**src/rtl/m_fetch_queue_pkg.sv**
```systemverilog
// Shared types and constants for the instruction fetch queue.
// The entry record is {pc, fq_meta_t}; pc width is a module parameter, so it is kept outside the struct.
package m_fetch_queue_pkg;

  localparam logic [31:0] FQ_NOP = 32'h0000_0020;

  typedef struct packed {
    logic        pr;
    logic [31:0] ir;
  } fq_meta_t;

  function automatic int unsigned fq_cnt_w(input int unsigned depth);
    return $clog2(depth) + 1;
  endfunction

endpackage

```
**src/rtl/m_fq_storage.sv**
```systemverilog
// Fetch queue entry array: synchronous write, asynchronous read at the head pointer, no reset.
module m_fq_storage
  import m_fetch_queue_pkg::*;
#(
  parameter int unsigned DEPTH = 4,
  parameter int unsigned AW    = 11,
  parameter int unsigned PW    = $clog2(DEPTH)
) (
  input  logic          clk_i,
  input  logic          we_i,
  input  logic [PW-1:0] waddr_i,
  input  logic [AW-1:0] wpc_i,
  input  fq_meta_t      wmeta_i,
  input  logic [PW-1:0] raddr_i,
  output logic [AW-1:0] rpc_o,
  output fq_meta_t      rmeta_o
);

  logic [AW-1:0] pc_q   [DEPTH];
  fq_meta_t      meta_q [DEPTH];

  always_ff @(posedge clk_i) begin
    if (we_i) begin
      pc_q[waddr_i]   <= wpc_i;
      meta_q[waddr_i] <= wmeta_i;
    end
  end

  assign rpc_o   = pc_q[raddr_i];
  assign rmeta_o = meta_q[raddr_i];

endmodule

```
**src/rtl/m_fetch_queue.sv**
```systemverilog
// Instruction fetch queue between IF and ID: circular buffer, flush on mispredict, NOP when empty.
// Optional same-cycle bypass of an empty queue: define FETCH_QUEUE_BYPASS_EN.
module m_fetch_queue
  import m_fetch_queue_pkg::*;
#(
  parameter int unsigned DEPTH = 4,
  parameter int unsigned AW    = 11
) (
  input  logic                        w_clk,
  input  logic                        w_rst_n,
  input  logic                        w_in_valid,
  output logic                        w_in_ready,
  input  logic [AW-1:0]               w_in_pc,
  input  logic [31:0]                 w_in_ir,
  input  logic                        w_in_pr,
  output logic                        r_out_valid,
  input  logic                        w_out_ready,
  output logic [AW-1:0]               w_out_pc,
  output logic [AW-1:0]               w_out_pc4,
  output logic [31:0]                 w_out_ir,
  output logic                        w_out_pr,
  input  logic                        w_flush,
  output logic [fq_cnt_w(DEPTH)-1:0]  r_count
);

  localparam int unsigned PW = $clog2(DEPTH);
  localparam int unsigned CW = fq_cnt_w(DEPTH);

  logic [PW-1:0] head_q, head_d, tail_q, tail_d;
  logic [CW-1:0] count_q, count_d;
  logic          empty, full, byp, pass, pop, push, do_push, do_pop;
  logic [AW-1:0] rd_pc, out_pc;
  fq_meta_t      rd_meta, out_meta, in_meta;

  assign empty   = (count_q == '0);
  assign full    = (count_q == CW'(DEPTH));
  assign in_meta = '{pr: w_in_pr, ir: w_in_ir};

`ifdef FETCH_QUEUE_BYPASS_EN
  assign byp = empty && w_in_valid && !w_flush;
`else
  assign byp = 1'b0;
`endif

  assign r_out_valid = !empty || byp;
  assign pop         = r_out_valid && w_out_ready;
  assign w_in_ready  = !full || pop;
  assign push        = w_in_valid && w_in_ready;
  // A bypassed entry consumed in the same cycle never touches the array or the count.
  assign pass        = byp && w_out_ready;
  assign do_push     = push && !pass;
  assign do_pop      = pop && !empty;

  always_comb begin
    head_d  = head_q + PW'(do_pop);
    tail_d  = tail_q + PW'(do_push);
    count_d = count_q + CW'(do_push) - CW'(do_pop);
    if (w_flush) begin
      head_d  = '0;
      tail_d  = '0;
      count_d = '0;
    end
  end

  always_ff @(posedge w_clk or negedge w_rst_n) begin
    if (!w_rst_n) begin
      head_q  <= '0;
      tail_q  <= '0;
      count_q <= '0;
    end else begin
      head_q  <= head_d;
      tail_q  <= tail_d;
      count_q <= count_d;
    end
  end

  m_fq_storage #(
    .DEPTH (DEPTH),
    .AW    (AW),
    .PW    (PW)
  ) u_storage (
    .clk_i   (w_clk),
    .we_i    (do_push && !w_flush),
    .waddr_i (tail_q),
    .wpc_i   (w_in_pc),
    .wmeta_i (in_meta),
    .raddr_i (head_q),
    .rpc_o   (rd_pc),
    .rmeta_o (rd_meta)
  );

  always_comb begin
    out_pc   = rd_pc;
    out_meta = rd_meta;
    if (byp) begin
      out_pc   = w_in_pc;
      out_meta = in_meta;
    end else if (empty) begin
      out_pc   = '0;
      out_meta = '{pr: 1'b0, ir: FQ_NOP};
    end
  end

  assign w_out_pc  = out_pc;
  assign w_out_pc4 = r_out_valid ? out_pc + AW'(1) : '0;
  assign w_out_ir  = out_meta.ir;
  assign w_out_pr  = out_meta.pr;
  assign r_count   = count_q;

endmodule

```
**config.mk**
```make
export PLATFORM = asap7
export DESIGN_NAME = m_fetch_queue
export DESIGN_NICKNAME = d
export VERILOG_FILES = /design/src/rtl/m_fetch_queue_pkg.sv /design/src/rtl/m_fq_storage.sv /design/src/rtl/m_fetch_queue.sv
export SDC_FILE = /design/constraint.sdc
export NUM_CORES = 1
export LEC_CHECK = 0
export BUFFER_PORTS_ARGS = -buffer_cell BUFx2_ASAP7_75t_R
export CORE_ASPECT_RATIO = 0.5
export CORE_MARGIN = 1
export CORE_UTILIZATION = 55
export CORNER = BC
export DETAILED_ROUTE_END_ITERATION = 6
export PLACE_DENSITY = 0.75
export SYNTH_ARGS = -nofsm -noshare
export SYNTH_HDL_FRONTEND = slang
export SYNTH_SLANG_ARGS = --single-unit
```
**constraint.sdc**
```tcl
# times in ps, capacitances in fF
create_clock -name w_clk -period 740 [get_ports w_clk]
set_input_delay 148 -clock w_clk [delete_from_list [all_inputs] [get_ports w_clk]]
set_output_delay 148 -clock w_clk [all_outputs]
set_load 0.5 [all_outputs]
```
==> run summary, run 1 <==
Status: complete, no violations
# IOs: 109
Final Cycle Share: 72.3%
DRT Pass-1 Iters: 4
Setup Buffers After CTS: 0
DR WL M4: 164 um
Clk buf depth: 2
Primary FF master, synth: DFFHQNx1
Netlist Area Pre-Place: 125 um2
RSZ-0062 raised after global routing: no
Final Instance Area: 138 um2
Final Hold Fails: 0
Mapped Avg Cell Area: 0.126 um2
Wl on M2: 937 um
Register area: 54.0 um2
Synth warnings: 1
Leakage: 83.5 nW
TritonCTS Buffers: 17
R2R setup slack: 401 ps
Slew margin rel.: 26.0%
Critical Setup Path Class: reg2out
Ys async rst share: 3.83%
Worst Setup End Kind: primary output
Placed inst area: 130 um2
Final WL: 2.23 mm
Die width: 23.3 um
Critical path's top delay family: flip-flops
Drt wl/cell: 1.94 um
Post-cts sizing count: 0
Post-DP HPWL: 1.40 mm
CTS tree: built
Min-delay worst type: reg2reg
GRT Residual Overflow: 0
Worst Max-Slew Pin Slew: 237 ps
Largest net degree at the start of global routing: 78
FF-to-FF path depth: 7
Synth Instances: 996
Vias per cell: 7.11
PortBufs: 108
Area Growth Syn to Fin: 10.2%
Maxcap violations: 0
Reg2reg start: r_count[1]
CP Cell Sequence: BUFx6f -> OA211x2 -> AOI211x1 -> AND5x2 -> AND4x1 -> XOR2x1 -> BUFx2
Diode count: 0
WP buf/inv: 2
Multi-input gate area: 60.8 um2
Share of cells above drive strength 1: 29.2%
Pwr Density: 14200 nW/um2
Core area: 224 um2
Fillers: 1167
Setup-failing EPs final: 0
Tmin final: 535 ps
CP peak stage delay: 89 ps
Register area share after synthesis: 43.2%
Initial core utilization: 55.8%
Hold_buf cts: 0
Die H: 12.7 um
Maximum vdd drop: 0.00453 V
Sink Count: 183
Slowest-stage cell, CP: DFFASRHQNx1
Clock-pin slew on the worst setup and hold paths: 14 ps
FMAX: 1870 MHz
Initial detailed-routing violation count: 170
CTS root buf: BUFx8
Placement Rows: 39
First-pass GRT wire length: 3.63 mm
ANT nets after route: 0
Overall routing resource usage: 9.42%
Hold path depth: 2
Crit Path Max Fanout: 77
Worst setup SP type: flop
GPL Wtd Cong: 0.545
Max Clock Skew: 3.88 ps
M3 Routed Length: 1.05 mm
DR vias: 8202
Hold path startpoint: u_storage.meta_q[1][31]
Vias in the first global route: 7696
Worst R2R End: u_storage.meta_q[1][20]
Setup_tns: 0 ps
# DRC: 0
H-tree depth: 4
Fin. max-slew vios: 0
DIE AREA: 295 um2
Final nets: 1112
Worst skew pair latency: 58 ps
Hold EP: u_storage.meta_q[1][31]
Yosys cell types: 31
Yosys reg bits: 183
Critical Path RT: 592 ps
WP data arrival: 387 ps
-- worst min-delay path, delay by kind of cell (launching register included) --
kind                   cells  cell delay [ps]
DFF                        1               35
AOI/OAI and AO/OA          1               17
buffers and inverters      1                8
-- flip-flops by register name, indices dropped and copies added, names as in the netlist --
register	count
u_storage.meta_q	132
head_q	2
tail_q	2
r_count	3
u_storage.pc_q	44
-- stage by stage --
step	util, %	worst slack [ps]	hold WS (ps)	power [mW]	std cells
after floorplan	-	376	44.9	1.41	1002
after global placement	58.2	276	46.2	1.53	1121
after detailed placement	58.2	270	46.9	1.53	1121
after CTS	61.5	206	47.7	1.96	1153
after global routing	61.5	192	49.2	2.02	1153
final	61.5	205	47.5	1.95	1153
-- logic make-up (layout without fill, tap and decap cells) --
family,Yosys count,after routing,synth area share [%]
AND/OR/NAND/NOR,312,312,22.1
AO/OA/AOI/OAI,312,312,24.5
buffers and inverters,173,246,8.22
XOR/XNOR,14,14,1.82
flip-flops,183,183,43.2
adder cells (fa/ha/maj),1,1,0.163
other,1,7,0.0350
-- worst max-delay path by stage --
| stage | from | end | slack (ps) | cells after the start |
|---|---|---|---|---|
| 6_report | head_q[1] | w_out_pc4[10] | 205 | 7 |
| 4_1_cts | head_q[1] | w_out_pc4[10] | 206 | 7 |
| 2_1_floorplan | r_count[1] | w_out_pc4[10] | 376 | 8 |
| 5_1_grt | head_q[1] | w_out_pc4[10] | 192 | 7 |
| 3_3_place_gp | head_q[1] | w_out_pc4[10] | 276 | 7 |
| 3_5_place_dp | head_q[1] | w_out_pc4[10] | 270 | 7 |
-- per-layer routing --
metal / part of all wire, % / track usage (%)
M5: 3.6 / 3.11
M7: 0 / 0
M4: 7.3 / 3.12
M6: 0 / 0
M2: 42 / 21.9
M3: 47 / 18.1
-- synthesized netlist by cell type (7+ instances only) --
master         n  area, um2
AND2x2        16       1.40
AND3x1        12       1.05
AO21x1       180       15.7
BUFx2         59       4.30
BUFx3         13       1.14
DFFASRHQNx1    7       2.65
DFFHQNx1     176       51.3
INVx1         96       4.20
NAND2x1       88       7.70
NOR2x1       178       15.6
OA211x2       85       9.91
OA21x2        40       4.08
OR2x2          7      0.612
XNOR2x2        7       1.12
-- cells in the final DEF (no fill, tap or decap), types with 2 or more instances in the layout --
cell type,n
AND3x1,10
BUFx8,2
AND3x2,2
XNOR2x2,7
OR4x1,2
OAI21x1,4
OA211x2,85
INVx3,5
AND4x1,2
INVx5,2
NOR2x1,178
BUFx3,7
BUFx12,6
NAND2x1,88
TIEHIx1,7
DFFASRHQNx1,7
XOR2x1,2
AO21x1,180
OR2x2,7
BUFx2,108
INVx1,96
XOR2x2,5
AND2x2,16
INVx2,2
OR3x1,5
BUFx16f,16
OA21x2,40
DFFHQNx1,176
-- report_power, final --
part | switching [mW] | internal (mW) | leakage, nW
clock | 0.158 | 0.272 | 7.37
combinational | 0.280 | 0.432 | 49.1
sequential | 0.133 | 0.678 | 27.1
-- cell type report --
type / instances / share of cell area, %
clock inverter: 8 / 0.476
timing repair buffer: 116 / 6.26
multi-input combinational: 639 / 44.1
sequential: 183 / 39.2
tap: 78 / 1.65
inverter: 98 / 3.13
tie: 7 / 0.222
clock buffer: 24 / 4.99
Note: power is estimated with default switching activity, not from simulation.
==> inputs of run 2 (changes only) <==
- CORE_UTILIZATION: 55 -> 53
- PLACE_DENSITY: 0.75 -> 0.76
- clock period: 740 -> 480 ps (I/O delays scaled with it)
==> run summary, run 2 (synthesized netlist as in run 1, its figures left out) <==
Area Growth Syn to Fin: 11.3%
Initial core utilization: 54.9%
Diode count: 0
Setup-failing EPs final: 0
Switch Pwr: 0.884 mW
Biggest register: u_storage.meta_q
DIE AREA: 305 um2
Vias in the first global route: 7593
Most frequent cells in the layout: 180 x AO21x1, 178 x NOR2x1, 176 x DFFHQNx1, 111 x BUFx2, 96 x INVx1
Drt wl/cell: 1.90 um
H-tree depth: 4
Post-DP HPWL: 1.44 mm
Worst Max-Slew Pin Slew: 248 ps
Final nets: 1117
Tmin final: 454 ps
Sink Count: 183
Core area: 228 um2
Maxcap violations: 0
Fin. max-slew vios: 0
Share of cells above drive strength 1: 29.5%
Worst Setup End Kind: primary output
Final worst slack: 25.6 ps
Clock network fraction of design power: 23.2%
First-pass GRT wire length: 3.58 mm
Critical Setup Path Class: reg2out
RSZ-0062 raised after global routing: no
Leakage: 85.2 nW
Worst skew pair latency: 59 ps
Placement Setup Slack: 95.0 ps
Slew margin rel.: 22.4%
Clock-pin slew on the worst setup and hold paths: 13 ps
Status: complete, no violations
GPL Wtd Cong: 0.541
Maximum vdd drop: 0.00950 V
ANT nets after route: 0
Max Clock Skew: 5.26 ps
Int Power: 2.17 mW
Worst setup SP type: flop
Reg power frac: 41.1%
Critical Path RT: 384 ps
FMAX: 2200 MHz
Final Cycle Share: 94.7%
Clk buf depth: 2
PortBufs: 108
TritonCTS Buffers: 17
Setup Buffers After CTS: 0
Final Hold Fails: 0
Core Util, Final: 61.0%
Sw frac: 28.9%
Comb pwr share: 35.7%
Worst R2R End: u_storage.meta_q[2][27]
Min-delay worst type: in2async
DR vias: 8266
Largest net degree at the start of global routing: 85
Setup_tns: 0 ps
Commonest non-fill, non-tap cell in the layout: AO21x1
Overall routing resource usage: 9.03%
Die H: 12.9 um
WP data arrival: 358 ps
R2R setup slack: 180 ps
Die width: 23.7 um
Hold_buf cts: 0
Pwr Density: 22000 nW/um2
Vias per cell: 7.14
GRT Residual Overflow: 0
Crit Path Max Fanout: 84
Final WL: 2.20 mm
Max reg flops: 132
FF-to-FF path depth: 7
Reg2reg start: r_count[1]
DRT Pass-1 Iters: 4
# DRC: 0
Initial detailed-routing violation count: 198
# IOs: 109
Post-cts sizing count: 0
CTS tree: built
CTS root buf: BUFx8
Placement Rows: 39
-- run 2: changes by cell type in the layout (fill, tap and decap cells not counted) --
| cell | before | now |
|---|---|---|
| INVx6 | 0 | 2 |
| BUFx24 | 0 | 3 |
| BUFx12 | 6 | 3 |
| BUFx8 | 2 | 1 |
| INVx5 | 2 | 1 |
| BUFx6f | 1 | 6 |
| INVx4 | 1 | 0 |
| BUFx4f | 0 | 1 |
| BUFx2 | 108 | 111 |
| INVx3 | 5 | 2 |
-- run 2: worst max path at each step --
stage / startpoint / to / slack, ps / cells after the start
after global placement: head_q[0] / w_out_pc4[10] / 98 / 7
after global routing: head_q[0] / w_out_pc4[10] / 16 / 7
after floorplan: r_count[1] / w_out_pc4[10] / 168 / 8
after detailed placement: head_q[0] / w_out_pc4[10] / 95 / 7
final: head_q[1] / w_out_ir[19] / 26 / 4
after CTS: head_q[0] / w_out_pc4[10] / 32 / 7
-- run 2: worst max-delay path: stages, from the launching register on --
cell,delay (ps)
DFFASRHQNx1,93
BUFx6f,39
OA211x2,61
OA21x2,19
BUFx2,13
-- run 2: power groups by stage --
stage / logic, mW / registers [mW] / clock network (mW)
final: 1.09 / 1.26 / 0.708
after global routing: 1.15 / 1.27 / 0.733
after CTS: 1.09 / 1.26 / 0.714
after detailed placement: 1.09 / 1.27 / 0
after global placement: 1.08 / 1.27 / 0
after floorplan: 0.923 / 1.25 / 0
-- run 2: final cells by class --
| type | instances | area, um2 |
|---|---|---|
| multi-input cells | 639 | 60.8 |
| repair buffers | 121 | 9.36 |
| flip-flops and latches | 183 | 54.0 |
| clock inverters | 5 | 0.481 |
| fillers | 1148 | 88.8 |
| clock buffers | 27 | 7.65 |
| tie cells | 7 | 0.306 |
| well taps | 78 | 2.27 |
| inverters | 98 | 4.32 |
-- run 2: routing by layer --
layer | global-route usage (%) | routed length [um] | vias up
M7 | 0 | 0 | -
M5 | 2.92 | 75 | 0
M1 | - | - | 3386
M4 | 2.91 | 198 | 102
M6 | 0 | 0 | 0
M2 | 21.2 | 908 | 4368
M3 | 17.3 | 1020 | 410
-- run 2: through the flow --
step	cells	area, um2	total power, mW	hold WS [ps]
6_report	1158	139	3.06	32.6
5_1_grt	1158	139	3.16	30.9
4_1_cts	1158	139	3.07	30.2
3_5_place_dp	1126	131	2.36	45.8
3_3_place_gp	1126	131	2.35	45.8
2_1_floorplan	1002	125	2.17	44.9
==> inputs of run 3 (changes only) <==
- BUFFER_PORTS_ARGS: -buffer_cell BUFx2_ASAP7_75t_R -> not set
- CORE_UTILIZATION: 53 -> 55
- DONT_BUFFER_PORTS: not set -> 1
==> run summary, run 3 (synthesized netlist as in run 1, its figures left out) <==
Final worst slack: 57.2 ps
Core area: 224 um2
Initial core utilization: 55.8%
Die H: 12.7 um
Sink Count: 183
R2R setup slack: 163 ps
Post-cts sizing count: 0
Worst setup SP type: flop
DRT Pass-1 Iters: 4
GRT Residual Overflow: 0
Wl on M2: 877 um
M3 Routed Length: 1.02 mm
First-pass GRT wire length: 3.58 mm
Share of cells above drive strength 1: 21.7%
TritonCTS Buffers: 17
Critical Path RT: 384 ps
Final Hold Fails: 0
# IOs: 109
Biggest register: u_storage.meta_q
Final Instance Area: 131 um2
Final cell count without fillers: 1050
GPL Wtd Cong: 0.521
RSZ-0062 raised after global routing: no
Final Cycle Share: 88.1%
Crit Path Max Fanout: 100
CTS tree: built
Largest net degree at the start of global routing: 101
Placement Rows: 39
Diode count: 0
Clock-pin slew on the worst setup and hold paths: 13 ps
# DRC: 0
Final nets: 1009
Overall routing resource usage: 9.42%
Worst skew pair latency: 64 ps
Commonest non-fill, non-tap cell in the layout: AO21x1
DIE AREA: 295 um2
Worst R2R End: u_storage.meta_q[2][4]
Hold_buf cts: 0
WP data arrival: 327 ps
Fin. max-slew vios: 0
Maxcap violations: 0
DR vias: 7981
Vias per cell: 7.60
Final WL: 2.23 mm
Worst Max-Slew Pin Slew: 202 ps
FF-to-FF path depth: 7
Placement Setup Slack: 124 ps
DR WL M4: 236 um
Reg2reg start: r_count[1]
Area Growth Syn to Fin: 4.78%
Worst Setup End Kind: primary output
Max Clock Skew: 9.44 ps
Leakage: 79.7 nW
Register area: 54.0 um2
PortBufs: 0
Pwr Density: 22400 nW/um2
Fillers: 1097
Status: complete, no violations
Drt wl/cell: 2.12 um
DP Cell Count: 1018
Die width: 23.3 um
Tmin final: 423 ps
ANT nets after route: 0
CTS root buf: BUFx8
Placed inst area: 123 um2
H-tree depth: 4
Multi-input gate area: 60.8 um2
Setup Buffers After CTS: 0
Setup_tns: 0 ps
Clk buf depth: 2
FMAX: 2370 MHz
Post-DP HPWL: 1.37 mm
Vias in the first global route: 7341
Max reg flops: 132
Min-delay worst type: in2async
Slew margin rel.: 36.8%
Maximum vdd drop: 0.00844 V
Setup-failing EPs final: 0
Hold_ws: 12.4 ps
Critical Setup Path Class: reg2out
Most frequent cells in the layout: 180 x AO21x1, 178 x NOR2x1, 176 x DFFHQNx1, 96 x INVx1, 88 x NAND2x1
Initial detailed-routing violation count: 175
run 3: worst max path at each step:
| stage | start | end |
|---|---|---|
| after floorplan | r_count[1] | w_out_pc4[10] |
| after global placement | head_q[1] | w_out_pc4[10] |
| after detailed placement | head_q[1] | w_out_pc4[10] |
| after CTS | head_q[1] | w_out_pc4[10] |
| after global routing | head_q[1] | w_out_pc4[10] |
| final | head_q[1] | w_out_ir[19] |
run 3: report_power, final:
group	switching (mW)	internal (mW)	leakage, nW
sequential	0.204	1.04	27.1
combinational	0.402	0.583	44.8
clock	0.246	0.450	7.81
run 3: worst max-delay path: stages (launching register included):
cell and delay [ps]:
DFFASRHQNx1 89, BUFx6f 44, OA211x2 55, OA21x2 19
run 3: routing by layer:
metal / vias to the layer above / part of all wire, % / GRT usage, %
M2: 4291 / 39 / 21.1
M7: - / 0 / 0
M5: 0 / 4.1 / 2.83
M4: 104 / 11 / 4.42
M3: 416 / 46 / 18.0
M1: 3170 / - / -
M6: 0 / 0 / 0
run 3: stage by stage:
stage               util, %  power [mW]
finish                 58.5        2.93
global route           58.5        3.03
CTS                    58.5        2.94
detailed placement     55.0        2.25
global placement       55.0        2.24
floorplan                 -        2.17
run 3: area by class of cell:
| cell class | instances | share of cell area [%] |
|---|---|---|
| well taps | 78 | 1.74 |
| clock buffers | 26 | 5.66 |
| flip-flops and latches | 183 | 41.2 |
| multi-input cells | 639 | 46.4 |
| repair buffers | 13 | 1.09 |
| inverters | 98 | 3.29 |
| tie cells | 7 | 0.234 |
| clock inverters | 6 | 0.400 |
